$ cat config.mk
export PLATFORM = ihp-sg13g2
export DESIGN_NAME = lc3b_instr_writer
export DESIGN_NICKNAME = d
export VERILOG_FILES = /design/src/rtl/lc3b_instr_writer_pkg.sv /design/src/rtl/lc3b_instr_encode.sv /design/src/rtl/lc3b_instr_writer.sv
export SDC_FILE = /design/constraint.sdc
export NUM_CORES = 1
export LEC_CHECK = 0
export BUFFER_PORTS_ARGS = -buffer_cell sg13g2_buf_2
export CAP_MARGIN = 20
export CORE_AREA = 18 18 125 128
export DETAILED_ROUTE_END_ITERATION = 8
export DIE_AREA = 0 0 143 146
export HOLD_SLACK_MARGIN = 0.08
export MAX_ROUTING_LAYER = Metal4
export PLACE_DENSITY_LB_ADDON = 0.12
export RECOVER_POWER = 25
export SYNTH_ARGS = -nofsm -noshare
export SYNTH_HDL_FRONTEND = slang
export SYNTH_SLANG_ARGS = --single-unit
export TNS_END_PERCENT = 100
$ cat constraint.sdc
create_clock -name clk -period 3.6 [get_ports clk]
set_clock_uncertainty 0.1 [all_clocks]
set_input_delay 0 -clock clk [delete_from_list [all_inputs] [get_ports clk]]
set_output_delay 0 -clock clk [all_outputs]
set_load 0.02 [all_outputs]
$ cat src/rtl/lc3b_instr_writer_pkg.sv
// rtl/lc3b_instr_writer_pkg.sv - LC-3b field types, encoding formats and writer FSM states
//
// Shared types for the instruction writer and its encoder:
//   lc3b_word / lc3b_opcode / lc3b_reg / lc3b_imm5 / lc3b_offset6/9/11 /
//   lc3b_trapvect8 / lc3b_imm_bit  - raw instruction field widths
//   lc3b_fmt                       - encoding format select (codes 6,7 = opcode only)
//   writer_state_t                 - IDLE -> WRITE -> DONE -> IDLE
package lc3b_instr_writer_pkg;

    typedef logic [15:0] lc3b_word;
    typedef logic [3:0]  lc3b_opcode;
    typedef logic [2:0]  lc3b_reg;
    typedef logic [4:0]  lc3b_imm5;
    typedef logic [5:0]  lc3b_offset6;
    typedef logic [8:0]  lc3b_offset9;
    typedef logic [10:0] lc3b_offset11;
    typedef logic [7:0]  lc3b_trapvect8;
    typedef logic        lc3b_imm_bit;

    typedef enum logic [2:0] {
        FMT_ARITH = 3'd0,
        FMT_OFF6  = 3'd1,
        FMT_OFF9  = 3'd2,
        FMT_OFF11 = 3'd3,
        FMT_TRAP  = 3'd4,
        FMT_JMP   = 3'd5
    } lc3b_fmt;

    typedef enum logic [1:0] {
        ST_IDLE  = 2'd0,
        ST_WRITE = 2'd1,
        ST_DONE  = 2'd2
    } writer_state_t;

    // Word pointers and write addresses are always halfword aligned.
    localparam lc3b_word WORD_ALIGN_MASK = 16'hFFFE;
    localparam lc3b_word WORD_STRIDE     = 16'd2;

    function automatic lc3b_word align_word(input lc3b_word addr);
        return addr & WORD_ALIGN_MASK;
    endfunction

endpackage

$ cat src/rtl/lc3b_instr_encode.sv
// rtl/lc3b_instr_encode.sv - combinational LC-3b field bundle to instruction word packer
//
// Ports:
//   fmt                    in  encoding format (lc3b_fmt code, 6/7 = opcode only)
//   opcode                 in  bits [15:12]
//   dest, src1, src2       in  register fields
//   imm_bit                in  bit 5 for ARITH, bit 11 for OFF11
//   imm5, offset6, offset9, offset11, trapvect8  in  immediate / offset fields
//   word                   out packed 16-bit instruction
import lc3b_instr_writer_pkg::*;

module lc3b_instr_encode (
    input  logic [2:0]  fmt,
    input  logic [3:0]  opcode,
    input  logic [2:0]  dest,
    input  logic [2:0]  src1,
    input  logic [2:0]  src2,
    input  logic        imm_bit,
    input  logic [4:0]  imm5,
    input  logic [5:0]  offset6,
    input  logic [8:0]  offset9,
    input  logic [10:0] offset11,
    input  logic [7:0]  trapvect8,
    output logic [15:0] word
);

    always_comb begin
        word = {opcode, 12'h000};
        case (lc3b_fmt'(fmt))
            // Register form keeps bits [4:3] zero; immediate form replaces them with imm5.
            FMT_ARITH: word = {opcode, dest, src1, imm_bit,
                               (imm_bit ? imm5 : {2'b00, src2})};
            FMT_OFF6:  word = {opcode, dest, src1, offset6};
            FMT_OFF9:  word = {opcode, dest, offset9};
            FMT_OFF11: word = {opcode, imm_bit, offset11};
            FMT_TRAP:  word = {opcode, 4'h0, trapvect8};
            FMT_JMP:   word = {opcode, 3'b000, src1, 6'h00};
            default:   word = {opcode, 12'h000};
        endcase
    end

endmodule

$ cat src/rtl/lc3b_instr_writer.sv
// rtl/lc3b_instr_writer.sv - packs LC-3b fields and writes them to memory at an auto-incrementing pointer
//
// Ports:
//   clk, reset           clock; asynchronous active-high reset
//   base_load, base_addr reload write pointer (IDLE only, bit 0 dropped)
//   req                  field bundle valid (level); fields sampled on acceptance
//   fmt .. trapvect8     instruction fields, see lc3b_instr_encode
//   ack                  one-cycle pulse when a word has been committed
//   busy                 high outside IDLE
//   words_written        committed word count, wraps
//   mem_address, mem_wdata, mem_write, mem_byte_enable, mem_resp  memory write port
import lc3b_instr_writer_pkg::*;

module lc3b_instr_writer #(
    parameter logic [15:0] RESET_BASE  = 16'h0000,
    parameter int          COUNT_WIDTH = 16
) (
    input  logic                   clk,
    input  logic                   reset,
    input  logic                   base_load,
    input  logic [15:0]            base_addr,
    input  logic                   req,
    input  logic [2:0]             fmt,
    input  logic [3:0]             opcode,
    input  logic [2:0]             dest,
    input  logic [2:0]             src1,
    input  logic [2:0]             src2,
    input  logic                   imm_bit,
    input  logic [4:0]             imm5,
    input  logic [5:0]             offset6,
    input  logic [8:0]             offset9,
    input  logic [10:0]            offset11,
    input  logic [7:0]             trapvect8,
    output logic                   ack,
    output logic                   busy,
    output logic [COUNT_WIDTH-1:0] words_written,
    output logic [15:0]            mem_address,
    output logic [15:0]            mem_wdata,
    output logic                   mem_write,
    output logic [1:0]             mem_byte_enable,
    input  logic                   mem_resp
);

    writer_state_t state, state_next;
    lc3b_word      ptr;
    lc3b_word      enc_word;
    logic          accept;

    lc3b_instr_encode u_encode (
        .fmt       (fmt),
        .opcode    (opcode),
        .dest      (dest),
        .src1      (src1),
        .src2      (src2),
        .imm_bit   (imm_bit),
        .imm5      (imm5),
        .offset6   (offset6),
        .offset9   (offset9),
        .offset11  (offset11),
        .trapvect8 (trapvect8),
        .word      (enc_word)
    );

    always_ff @(posedge clk or posedge reset) begin
        if (reset) begin
            state <= ST_IDLE;
        end else begin
            state <= state_next;
        end
    end

    // base_load takes priority over req so a pointer reload never races a write.
    always_comb begin
        state_next = state;
        accept     = 1'b0;
        case (state)
            ST_IDLE: begin
                if (!base_load && req) begin
                    accept     = 1'b1;
                    state_next = ST_WRITE;
                end
            end
            ST_WRITE: begin
                if (mem_resp) begin
                    state_next = ST_DONE;
                end
            end
            ST_DONE:  state_next = ST_IDLE;
            default:  state_next = ST_IDLE;
        endcase
    end

    // Memory-side outputs are registered so address/data stay frozen for the
    // whole WRITE phase regardless of what the field inputs do.
    always_ff @(posedge clk or posedge reset) begin
        if (reset) begin
            ptr             <= align_word(RESET_BASE);
            words_written   <= '0;
            mem_address     <= '0;
            mem_wdata       <= '0;
            mem_write       <= 1'b0;
            mem_byte_enable <= 2'b00;
        end else begin
            case (state)
                ST_IDLE: begin
                    if (base_load) begin
                        ptr <= align_word(base_addr);
                    end else if (accept) begin
                        mem_wdata       <= enc_word;
                        mem_address     <= ptr;
                        mem_write       <= 1'b1;
                        mem_byte_enable <= 2'b11;
                    end
                end
                ST_WRITE: begin
                    if (mem_resp) begin
                        mem_write       <= 1'b0;
                        mem_byte_enable <= 2'b00;
                    end
                end
                ST_DONE: begin
                    // 16-bit add wraps 0xFFFE to 0x0000 naturally.
                    ptr           <= ptr + WORD_STRIDE;
                    words_written <= words_written + COUNT_WIDTH'(1);
                end
                default: ;
            endcase
        end
    end

    assign ack  = (state == ST_DONE);
    assign busy = (state != ST_IDLE);

endmodule

Word level (Yosys, flattened, before mapping)
Cells that the tools add are included.

storage, ports and cells
  register bits = 69
  latch bits = 0
  RAM bits = 0
  ROM bits = 0
  input port bits = 77
  output and inout bits = 53
  logic and storage cells = 50
  memories kept = 0

cells by class
  $add $sub $neg = 2
  multiply operators = 0
  div/mod/pow operators = 0
  $lt $le $gt $ge = 0
  eq/ne operators = 12
  shift operators = 0
  muxes and demuxes = 17
  bitwise logic cells = 1
  reduce and logical (&&, ||, !) cells = 11

operator list
  cell                     number
  $pmux W12 S6             1
  $pmux W16 S2             1
  $add A16 B1 Y16 const B  1
  $add A16 B2 Y16 const B  1
  $mux W16                 1
  $mux W2                  5
  $ne A2 B2 Y1 const B     5
  $pmux W2 S2              2
  $eq A3 B2 Y1 const B     2
  $eq A3 B3 Y1 const B     2
  $reduce_bool A2 Y1       3
  $mux W1                  5
  $mux W5                  1
  $reduce_and A2 Y1        2
  $reduce_and A4 Y1        1
  $eq A3 B1 Y1 const B     1
  $logic_not A3 Y1         1
  $reduce_and A3 Y1        1
  $eq A2 B1 Y1 const B     1
  $eq A2 B2 Y1 const B     1
  $logic_not A2 Y1         1
  $pmux W1 S2              1
  $logic_and A1 B1 Y1      1
  $logic_not A1 Y1         1
  $not A1 Y1               1

Logic depth before layout (Yosys ltp)
Gate-level depths: netlist of run 1.

  depth after elaboration = 7
  gate-level depth with buffers = 7
  gate-level depth less buffers = 5

Cells and area by module
From an unflattened synthesis of run 1, not the netlist that was laid out.

unflattened totals
  cells, all modules = 332
  area, all modules = 6141.1 µm²

modules (own cells, without submodules)
  module             instances  cells an instance  area an instance (µm²)  sequential area each (µm²)
  lc3b_instr_writer  1          258                5272.4                  3184.3
  lc3b_instr_encode  1          74                 868.6                   0.0

Worst setup path before layout of run 1
OpenSTA, ideal clock, no wires.

  path kind = reg2reg
  start point = reg state[0]
  end point = reg words_written[10]
  library setup time = 0.125 ns
  data arrival time = 0.996 ns
  data required time = 3.375 ns
  slack = 2.379 ns
  cell stages (with the launch flop) = 7
  buffers on the path = 2
  period minus slack after synthesis = 1.221 ns
  cells stage by stage = dfrbpq_1 -> buf_8 -> nand2b_1 -> buf_4 -> nor4_2 -> nand4_1 -> xnor2_1

on the way
  cells in the longest elaborated chain, start to end = 1

ends and longest elaborated chain
  what                    RTL line                  source
  from (decl)             lc3b_instr_writer.sv:44   writer_state_t state, state_next;
  from (signal assigned)  lc3b_instr_writer.sv:68   state <= state_next;
  $eq A2 B2 Y1            lc3b_instr_writer.sv:104  case (state)
  to (signal assigned)    lc3b_instr_writer.sv:124  words_written <= words_written + COUNT_WIDTH'(1);
  to (decl)               lc3b_instr_writer.sv:36   output logic [COUNT_WIDTH-1:0] words_written,

Every way passes these cells.
A chain may end at the register's enable or synchronous reset.

Worst setup path after layout of run 1
  start point = reg state[0]
  end point = reg mem_wdata[2]

on the way
  cells in the longest elaborated chain, start to end = 3

ends and longest elaborated chain
  what                           RTL line                                           source
  $logic_not A2 Y1 *             lc3b_instr_writer.sv:76, lc3b_instr_writer.sv:104
  $mux W1                        lc3b_instr_writer.sv:76                            case (state)
  $reduce_and A3 Y1 (no line) *  --
  to (signal assigned)           lc3b_instr_writer.sv:109                           mem_wdata <= enc_word;
  to (decl)                      lc3b_instr_writer.sv:38                            output logic [15:0] mem_wdata,

Mark *: on every way between the ends. The rest lies on a longest branch, timed or not.

==> metrics.txt, run 1 <==
# TYPE chip_impl_metric gauge
chip_impl_metric{name="metal4WireLength",unit="um"} 739
chip_impl_metric{name="fin_crit_sh",unit=""} 0.563
chip_impl_metric{name="setup_viol",unit=""} 0
chip_impl_metric{name="timing.hold.ws",unit="ps"} 132
chip_impl_metric{name="critical_path_required",unit="ps"} 3710
chip_impl_info{name="cp_slowest_cell",value="sg13g2_dlygate4sd3_1"} 1
chip_impl_info{name="failed_checks",value="fanout limit"} 1
chip_impl_info{name="rsz_0062_raised_after_global_routing",value="false"} 1
chip_impl_metric{name="cp_slowest_stage_delay",unit="ps"} 410
chip_impl_metric{name="die_outline_area",unit="um^2"} 20900
chip_impl_metric{name="grt_max_degree",unit=""} 17
chip_impl_metric{name="cts_hold_buffers",unit=""} 71
chip_impl_metric{name="place.detailed.instances",unit=""} 488
chip_impl_metric{name="die_height",unit="um"} 146
chip_impl_metric{name="clk_transition_reported_paths",unit="ps"} 30
chip_impl_metric{name="slew_headroom",unit=""} 0.848
chip_impl_metric{name="max_slew.worst_pin.slew",unit="ps"} 380
chip_impl_metric{name="post_route_cells_drive_above_1_share",unit=""} 0.191
chip_impl_metric{name="ys_seq_area_frac",unit=""} 0.522
chip_impl_metric{name="synth.lib_cells_used.distinct",unit=""} 31
chip_impl_metric{name="max_freq",unit="GHz"} 0.493
chip_impl_info{name="clockRootBuffer",value="sg13g2_buf_4"} 1
chip_impl_metric{name="synthToLayoutAreaGrowth",unit="%"} 45.7
chip_impl_metric{name="power.density",unit="nW/um^2"} 266
chip_impl_metric{name="p_seq_frac",unit=""} 0.546
chip_impl_metric{name="worst_skew_pair.late_latency",unit="ps"} 320
chip_impl_info{name="most_frequent_cell_after_synthesis",value="sg13g2_dfrbpq_1"} 1
chip_impl_metric{name="antenna_cells",unit=""} 0
chip_impl_metric{name="antenna_violations_before_repair",unit=""} 0
chip_impl_metric{name="dieWidth",unit="um"} 143
chip_impl_info{name="classification_of_the_worst_slack_hold_path",value="in2reg"} 1
chip_impl_metric{name="layout.cell_area.non_filler",unit="um^2"} 8890
chip_impl_metric{name="cts_made_buffers",unit=""} 17
chip_impl_metric{name="placeable_core_region",unit="um^2"} 11300
chip_impl_info{name="ys_dominant_reg_cell",value="sg13g2_dfrbpq_1"} 1
chip_impl_metric{name="finish.cell_count_without_fillers",unit=""} 591
chip_impl_metric{name="crit_path_max_fanout",unit=""} 8
chip_impl_metric{name="vias_in_the_first_global_route",unit=""} 3534
chip_impl_metric{name="drtIter0Drc",unit=""} 315
chip_impl_metric{name="comb_power_share",unit=""} 0.219
chip_impl_metric{name="io-pin-count",unit=""} 130
chip_impl_metric{name="clock_sink_count",unit=""} 65
chip_impl_metric{name="tapCellCount",unit=""} 0
chip_impl_info{name="path_class",value="reg2reg"} 1
chip_impl_info{name="start_kind",value="register"} 1
chip_impl_metric{name="synth_fp_nets",unit=""} 426
chip_impl_metric{name="switching_power",unit="W"} 0.000560
chip_impl_info{name="run_status",value="finished, violations left"} 1
chip_impl_metric{name="clk_path_buf_depth",unit=""} 2
chip_impl_metric{name="finalMaxSlewViolations",unit=""} 0
chip_impl_metric{name="gp_congestion",unit=""} 0.747
chip_impl_metric{name="wl_metal3",unit="um"} 6110
chip_impl_metric{name="fanout_violations",unit=""} 1
chip_impl_metric{name="drc",unit=""} 0
chip_impl_metric{name="postSynthCellCount",unit=""} 349
chip_impl_metric{name="grt_util_all_layers",unit=""} 0.135
chip_impl_metric{name="cts-resized-gates",unit=""} 0
chip_impl_info{name="synth.top_cells.by_count",value="65 x sg13g2_dfrbpq_1, 33 x sg13g2_nand2_1, 33 x sg13g2_o21ai_1"} 1
chip_impl_metric{name="dr_total_vias",unit=""} 3443
chip_impl_metric{name="total_leakage_power",unit="nW"} 224
chip_impl_metric{name="fp-row-count",unit=""} 28
chip_impl_metric{name="cts.htree.levels",unit=""} 4
chip_impl_metric{name="ys_ff_latch",unit=""} 65
chip_impl_info{name="worstSetupEndpointType",value="register"} 1
chip_impl_metric{name="worst-endpoint-arrival",unit="ps"} 2140
chip_impl_metric{name="max_cap_viol_count",unit=""} 0
chip_impl_metric{name="drt-vias-per-instance",unit=""} 5.83
chip_impl_metric{name="irDropWorstVdd",unit="mV"} 2.81
chip_impl_metric{name="detail_route.first_pass.iterations",unit=""} 4
chip_impl_metric{name="pwr-share-clk",unit=""} 0.235
chip_impl_info{name="synth.largest_area_cell",value="sg13g2_dfrbpq_1"} 1
chip_impl_metric{name="dp.final_hpwl",unit="um"} 10600
chip_impl_metric{name="internal_power",unit="W"} 0.00180
chip_impl_metric{name="ys.warnings.count",unit=""} 1
chip_impl_metric{name="mappedNetlistArea",unit="um^2"} 6100
chip_impl_metric{name="wl_per_cell",unit="um"} 24.9
chip_impl_metric{name="final_net_count",unit=""} 655
chip_impl_metric{name="detailed_place.area",unit="um^2"} 7320
chip_impl_metric{name="fin_tns_setup",unit="ps"} 0
chip_impl_metric{name="grt_remaining_overflow",unit=""} 0
chip_impl_metric{name="grt_pass1_wl",unit="um"} 23200
chip_impl_metric{name="timing.final.crit_period",unit="ps"} 2030
chip_impl_metric{name="post_cts.repair.setup_buffers",unit=""} 0
chip_impl_metric{name="port_buffers",unit=""} 127
chip_impl_metric{name="synth_largest_type_area_fraction",unit=""} 0.522
chip_impl_metric{name="drt.antenna.violating_nets",unit=""} 0
chip_impl_metric{name="detail_route.wirelength.metal2",unit="um"} 7840
chip_impl_metric{name="post_synth.cell_area_avg",unit="um^2"} 17.5
chip_impl_info{name="tritoncts_clock_tree",value="done"} 1
chip_impl_info{name="synth_area_leaders",value="sg13g2_dfrbpq_1 52%, sg13g2_mux2_1 6.8%, sg13g2_o21ai_1 4.9%, sg13g2_nand2_1 3.9%, sg13g2_xnor2_1 3.3%"} 1
chip_impl_metric{name="wl",unit="um"} 14700
chip_impl_metric{name="initial_utilization",unit=""} 0.541
chip_impl_info{name="crit_path_cell_trace",value="nor2_1, nand3_1, buf_1, buf_1, a221oi_1, dlygate4sd3_1, a22oi_1, dlygate4sd3_1"} 1
chip_impl_metric{name="netSwitchingFraction",unit=""} 0.237
chip_impl_metric{name="hold_violations",unit=""} 0
-- worst paths after layout --
check	slack (ps)	depth (start not counted)	start	to
worst max register to register	1570	8	state[0]	mem_wdata[2]
worst min register to register	180	2	mem_address[10]	mem_address[10]
min in group asynchronous	270	3	reset	words_written[5]
max in group asynchronous	2410	6	reset	mem_address[6]
worst max-delay path	1570	8	state[0]	mem_wdata[2]
worst min-delay path	130	3	opcode[0]	mem_wdata[12]
-- cells by family after synthesis --
logic type	Yosys count	synth area share
compound gates	73	0.123
xor+xnor	16	0.0381
buf+inv	46	0.0514
flops	65	0.522
mux	25	0.0809
other cells	1	0.00119
simple gates	123	0.183
-- layout make-up --
cell class / instances / area, um^2
Clock buffer: 17 / 392
Clock inverter: 15 / 81.6
Fill cell: 469 / 2390
Inverter: 25 / 136
Multi-Input combinational cell: 237 / 2600
Sequential cell: 65 / 3180
Tie cell: 1 / 7.26
Timing Repair Buffer: 231 / 2490
-- power by group through the flow --
| stage | registers (W) | clock network, W | logic (W) |
|---|---|---|---|
| final | 0.00129 | 0.000555 | 0.000518 |
| after global placement | 0.00130 | 0 | 0.000446 |
| after detailed placement | 0.00130 | 0 | 0.000455 |
| after global routing | 0.00131 | 0.000597 | 0.000564 |
| after CTS | 0.00129 | 0.000562 | 0.000538 |
| after floorplan | 0.00136 | 0 | 0.000193 |
-- per-layer routing --
layer   GRT usage  share of wire  up-vias
Metal1          -              -     1749
Metal2      0.261           0.53     1569
Metal3      0.140           0.42      125
Metal4    0.00217          0.050        0
Metal5          -              0        -
-- sequential cells by signal, summed over array words and instances, names as in the netlist --
register and cells:
words_written 16, mem_wdata 16, mem_address 15, ptr 15, mem_byte_enable 1, state 2
-- layout by cell type, fill, tap and decap left out, drive strengths merged --
cell type    instances
buf                177
dlygate4sd3         71
dfrbpq              65
inv                 40
nand2               33
o21ai               33
mux2                23
nor3                17
nor2                16
a22oi               15
xnor2               14
nand3               11
a21oi               11
nand3b               9
a21o                 7
and2                 7
a221oi               7
nor2b                6
nand4                6
nor4                 6
nand2b               5
and3                 3
xor2                 2
and4                 2
mux4                 2
or2                  1
or3                  1
tielo                1
-- through the flow --
stage	power [W]	worst slack, ps	util
3_5_place_dp	0.00176	2030	0.649
3_3_place_gp	0.00174	2060	0.649
2_1_floorplan	0.00155	2150	-
6_report	0.00236	1570	0.788
4_1_cts	0.00239	1590	0.793
5_1_grt	0.00247	1420	0.788
-- worst max-delay path, delay by kind of cell, from the launching register on --
kind / cells / cell delay [ps]
AO/OA/AOI/OAI: 2 / 160
AND/OR/NAND/NOR: 2 / 310
flip-flops: 1 / 200
buffers and inverters: 4 / 1150
(Power assumes the default switching activity.)
==> inputs of run 2 (changes only) <==
--- a/config.mk
+++ b/config.mk
@@ -7,9 +7,9 @@
 export LEC_CHECK = 0
 export BUFFER_PORTS_ARGS = -buffer_cell sg13g2_buf_2
 export CAP_MARGIN = 20
-export CORE_AREA = 18 18 125 128
+export CORE_AREA = 18 18 129 132
 export DETAILED_ROUTE_END_ITERATION = 8
-export DIE_AREA = 0 0 143 146
+export DIE_AREA = 0 0 147 150
 export HOLD_SLACK_MARGIN = 0.08
 export MAX_ROUTING_LAYER = Metal4
 export PLACE_DENSITY_LB_ADDON = 0.12
==> constraint.sdc (replaced) <==
create_clock -name clk -period 2.1 [get_ports clk]
set_clock_uncertainty 0.1 [all_clocks]
set_input_delay 0 -clock clk [delete_from_list [all_inputs] [get_ports clk]]
set_output_delay 0 -clock clk [all_outputs]
set_load 0.02 [all_outputs]
==> metrics.txt, run 2 (synthesized netlist as in run 1, its figures left out) <==
# TYPE chip_impl_metric gauge
chip_impl_info{name="run_status",value="finished, violations left"} 1
chip_impl_info{name="failed_checks",value="fanout limit"} 1
chip_impl_metric{name="irDropWorstVdd",unit="mV"} 4.03
chip_impl_metric{name="dp.final_hpwl",unit="um"} 10700
chip_impl_metric{name="setup_slack_of_the_critical_path_after_layout",unit="ps"} 230
chip_impl_metric{name="grt_pass1_wl",unit="um"} 22800
chip_impl_metric{name="dr_total_vias",unit=""} 3411
chip_impl_info{name="r2r_end",value="mem_wdata[7]"} 1
chip_impl_metric{name="critical_path_required",unit="ps"} 2200
chip_impl_metric{name="place.detailed.instances",unit=""} 488
chip_impl_metric{name="timing.reg2reg.setup_slack",unit="ps"} 250
chip_impl_metric{name="fp-row-count",unit=""} 29
chip_impl_info{name="tritoncts_clock_tree",value="done"} 1
chip_impl_metric{name="die_height",unit="um"} 150
chip_impl_info{name="final_common_cell",value="sg13g2_buf_2"} 1
chip_impl_metric{name="fanout_violations",unit=""} 1
chip_impl_metric{name="timing.final.crit_period",unit="ps"} 1870
chip_impl_info{name="most-common-layout-cells",value="98 x sg13g2_buf_2, 74 x sg13g2_dlygate4sd3_1, 65 x sg13g2_dfrbpq_1"} 1
chip_impl_info{name="critPathLaunch",value="fmt[0]"} 1
chip_impl_metric{name="hold_violations",unit=""} 0
chip_impl_metric{name="power.density",unit="nW/um^2"} 453
chip_impl_metric{name="grt_remaining_overflow",unit=""} 0
chip_impl_info{name="rsz_0062_raised_after_global_routing",value="false"} 1
chip_impl_metric{name="grt_util_all_layers",unit=""} 0.129
chip_impl_metric{name="max_slew.worst_pin.slew",unit="ps"} 405
chip_impl_metric{name="worst-endpoint-arrival",unit="ps"} 1970
chip_impl_metric{name="slew_headroom",unit=""} 0.839
chip_impl_info{name="start_kind",value="input pin"} 1
chip_impl_metric{name="fill_cell_instance_count_of_the_final_layout",unit=""} 540
chip_impl_metric{name="max_freq",unit="GHz"} 0.535
chip_impl_metric{name="worst_r2r_path_depth",unit=""} 8
chip_impl_metric{name="fin_tns_setup",unit="ps"} 0
chip_impl_metric{name="cts_made_buffers",unit=""} 17
chip_impl_metric{name="gp_congestion",unit=""} 0.698
chip_impl_info{name="worstSetupEndpointType",value="register"} 1
chip_impl_metric{name="total_leakage_power",unit="nW"} 273
chip_impl_info{name="worst_setup_path_endpoint",value="mem_wdata[8]"} 1
chip_impl_metric{name="wl",unit="um"} 14600
chip_impl_metric{name="io-pin-count",unit=""} 130
chip_impl_info{name="largest_registers",value="mem_wdata: 16 flops, words_written: 16 flops"} 1
chip_impl_metric{name="finalMaxSlewViolations",unit=""} 0
chip_impl_info{name="clockRootBuffer",value="sg13g2_buf_4"} 1
chip_impl_metric{name="vias_in_the_first_global_route",unit=""} 3480
chip_impl_metric{name="setup_viol",unit=""} 0
chip_impl_metric{name="synthToLayoutAreaGrowth",unit="%"} 46.8
chip_impl_info{name="classification_of_the_worst_slack_hold_path",value="in2reg"} 1
chip_impl_metric{name="drt.antenna.violating_nets",unit=""} 0
chip_impl_metric{name="max_cap_viol_count",unit=""} 0
chip_impl_metric{name="placeable_core_region",unit="um^2"} 12100
chip_impl_metric{name="port_buffers",unit=""} 127
chip_impl_metric{name="area.sequential",unit="um^2"} 3180
chip_impl_metric{name="grt_max_degree",unit=""} 17
chip_impl_metric{name="clk_path_buf_depth",unit=""} 2
chip_impl_metric{name="detail_route.first_pass.iterations",unit=""} 4
chip_impl_metric{name="drc",unit=""} 0
chip_impl_metric{name="antenna_cells",unit=""} 0
chip_impl_metric{name="finish.cell_count_without_fillers",unit=""} 594
chip_impl_info{name="crit-reg2reg-launch",value="state[0]"} 1
chip_impl_metric{name="dieWidth",unit="um"} 147
chip_impl_metric{name="initial_utilization",unit=""} 0.504
chip_impl_metric{name="die_outline_area",unit="um^2"} 22100
chip_impl_metric{name="fin_crit_sh",unit=""} 0.890
chip_impl_metric{name="clock_sink_count",unit=""} 65
chip_impl_metric{name="drtIter0Drc",unit=""} 246
chip_impl_metric{name="cts.htree.levels",unit=""} 4
chip_impl_metric{name="place_worst_setup_slack",unit="ps"} 615
chip_impl_metric{name="final_core_utilization",unit=""} 0.740
chip_impl_metric{name="crit_path_max_fanout",unit=""} 7
chip_impl_metric{name="clk_transition_reported_paths",unit="ps"} 30
chip_impl_metric{name="multiInputGateArea",unit="um^2"} 2600
chip_impl_metric{name="final_net_count",unit=""} 658
chip_impl_metric{name="post_cts.repair.setup_buffers",unit=""} 0
chip_impl_metric{name="antenna_violations_before_repair",unit=""} 0
chip_impl_metric{name="wl_per_cell",unit="um"} 24.6
chip_impl_metric{name="worst_skew_pair.late_latency",unit="ps"} 330
chip_impl_metric{name="drt-vias-per-instance",unit=""} 5.74
chip_impl_metric{name="tapCellCount",unit=""} 0
chip_impl_metric{name="post_route_cells_drive_above_1_share",unit=""} 0.199
chip_impl_info{name="path_class",value="in2reg"} 1
## run 2: power breakdown
part           total [W]  switching [W]  internal (W)
combinational   0.000887       0.000465      0.000422
sequential       0.00222       0.000147       0.00207
clock           0.000951       0.000357      0.000594
## run 2: per-layer routing
layer   up-vias  wire, um  GRT usage
Metal1     1753         -          -
Metal2     1566      8280      0.259
Metal3       92      5930      0.128
Metal4        0       415   0.000860
Metal5        -         0          -
## run 2: timing repair
action / 4_1_cts / 5_1_grt
gates resized for setup: 0 / 0
hold buffers: 74 / 0
hold endpoints to repair: 46 / 0
## run 2: metrics by stage
stage / cell area (um^2) / hold WS [ps] / power [W]
after floorplan: 6100 / -19.1 / 0.00266
after global placement: 7330 / 59.8 / 0.00299
after detailed placement: 7330 / 59.7 / 0.00302
after CTS: 9010 / 119 / 0.00411
after global routing: 8960 / 102 / 0.00424
final: 8960 / 130 / 0.00406
## run 2: worst min-delay path by stage
stage                          from            end  slack, ps  cells after the start
after floorplan            mem_resp       state[0]        -20                      1
after global routing      opcode[1]  mem_wdata[13]        100                      3
after CTS                 opcode[2]  mem_wdata[14]        120                      3
after detailed placement   mem_resp       state[0]         60                      2
after global placement     mem_resp       state[0]         60                      2
final                     opcode[1]  mem_wdata[13]        130                      3
## run 2: layout make-up
type	count	share of cell area
Clock buffer	17	0.0437
Clock inverter	15	0.00911
Tie cell	1	0.000810
Inverter	25	0.0152
Timing Repair Buffer	234	0.286
Multi-Input combinational cell	237	0.290
Sequential cell	65	0.355
## run 2: worst max-delay path, stage by stage
cell	delay (ps)
sg13g2_dlygate4sd3_1	360
sg13g2_buf_2	120
sg13g2_nand3b_1	110
sg13g2_dlygate4sd3_1	400
sg13g2_nand2b_1	40
sg13g2_dlygate4sd3_1	370
sg13g2_a22oi_1	70
sg13g2_dlygate4sd3_1	400
sg13g2_o21ai_1	80
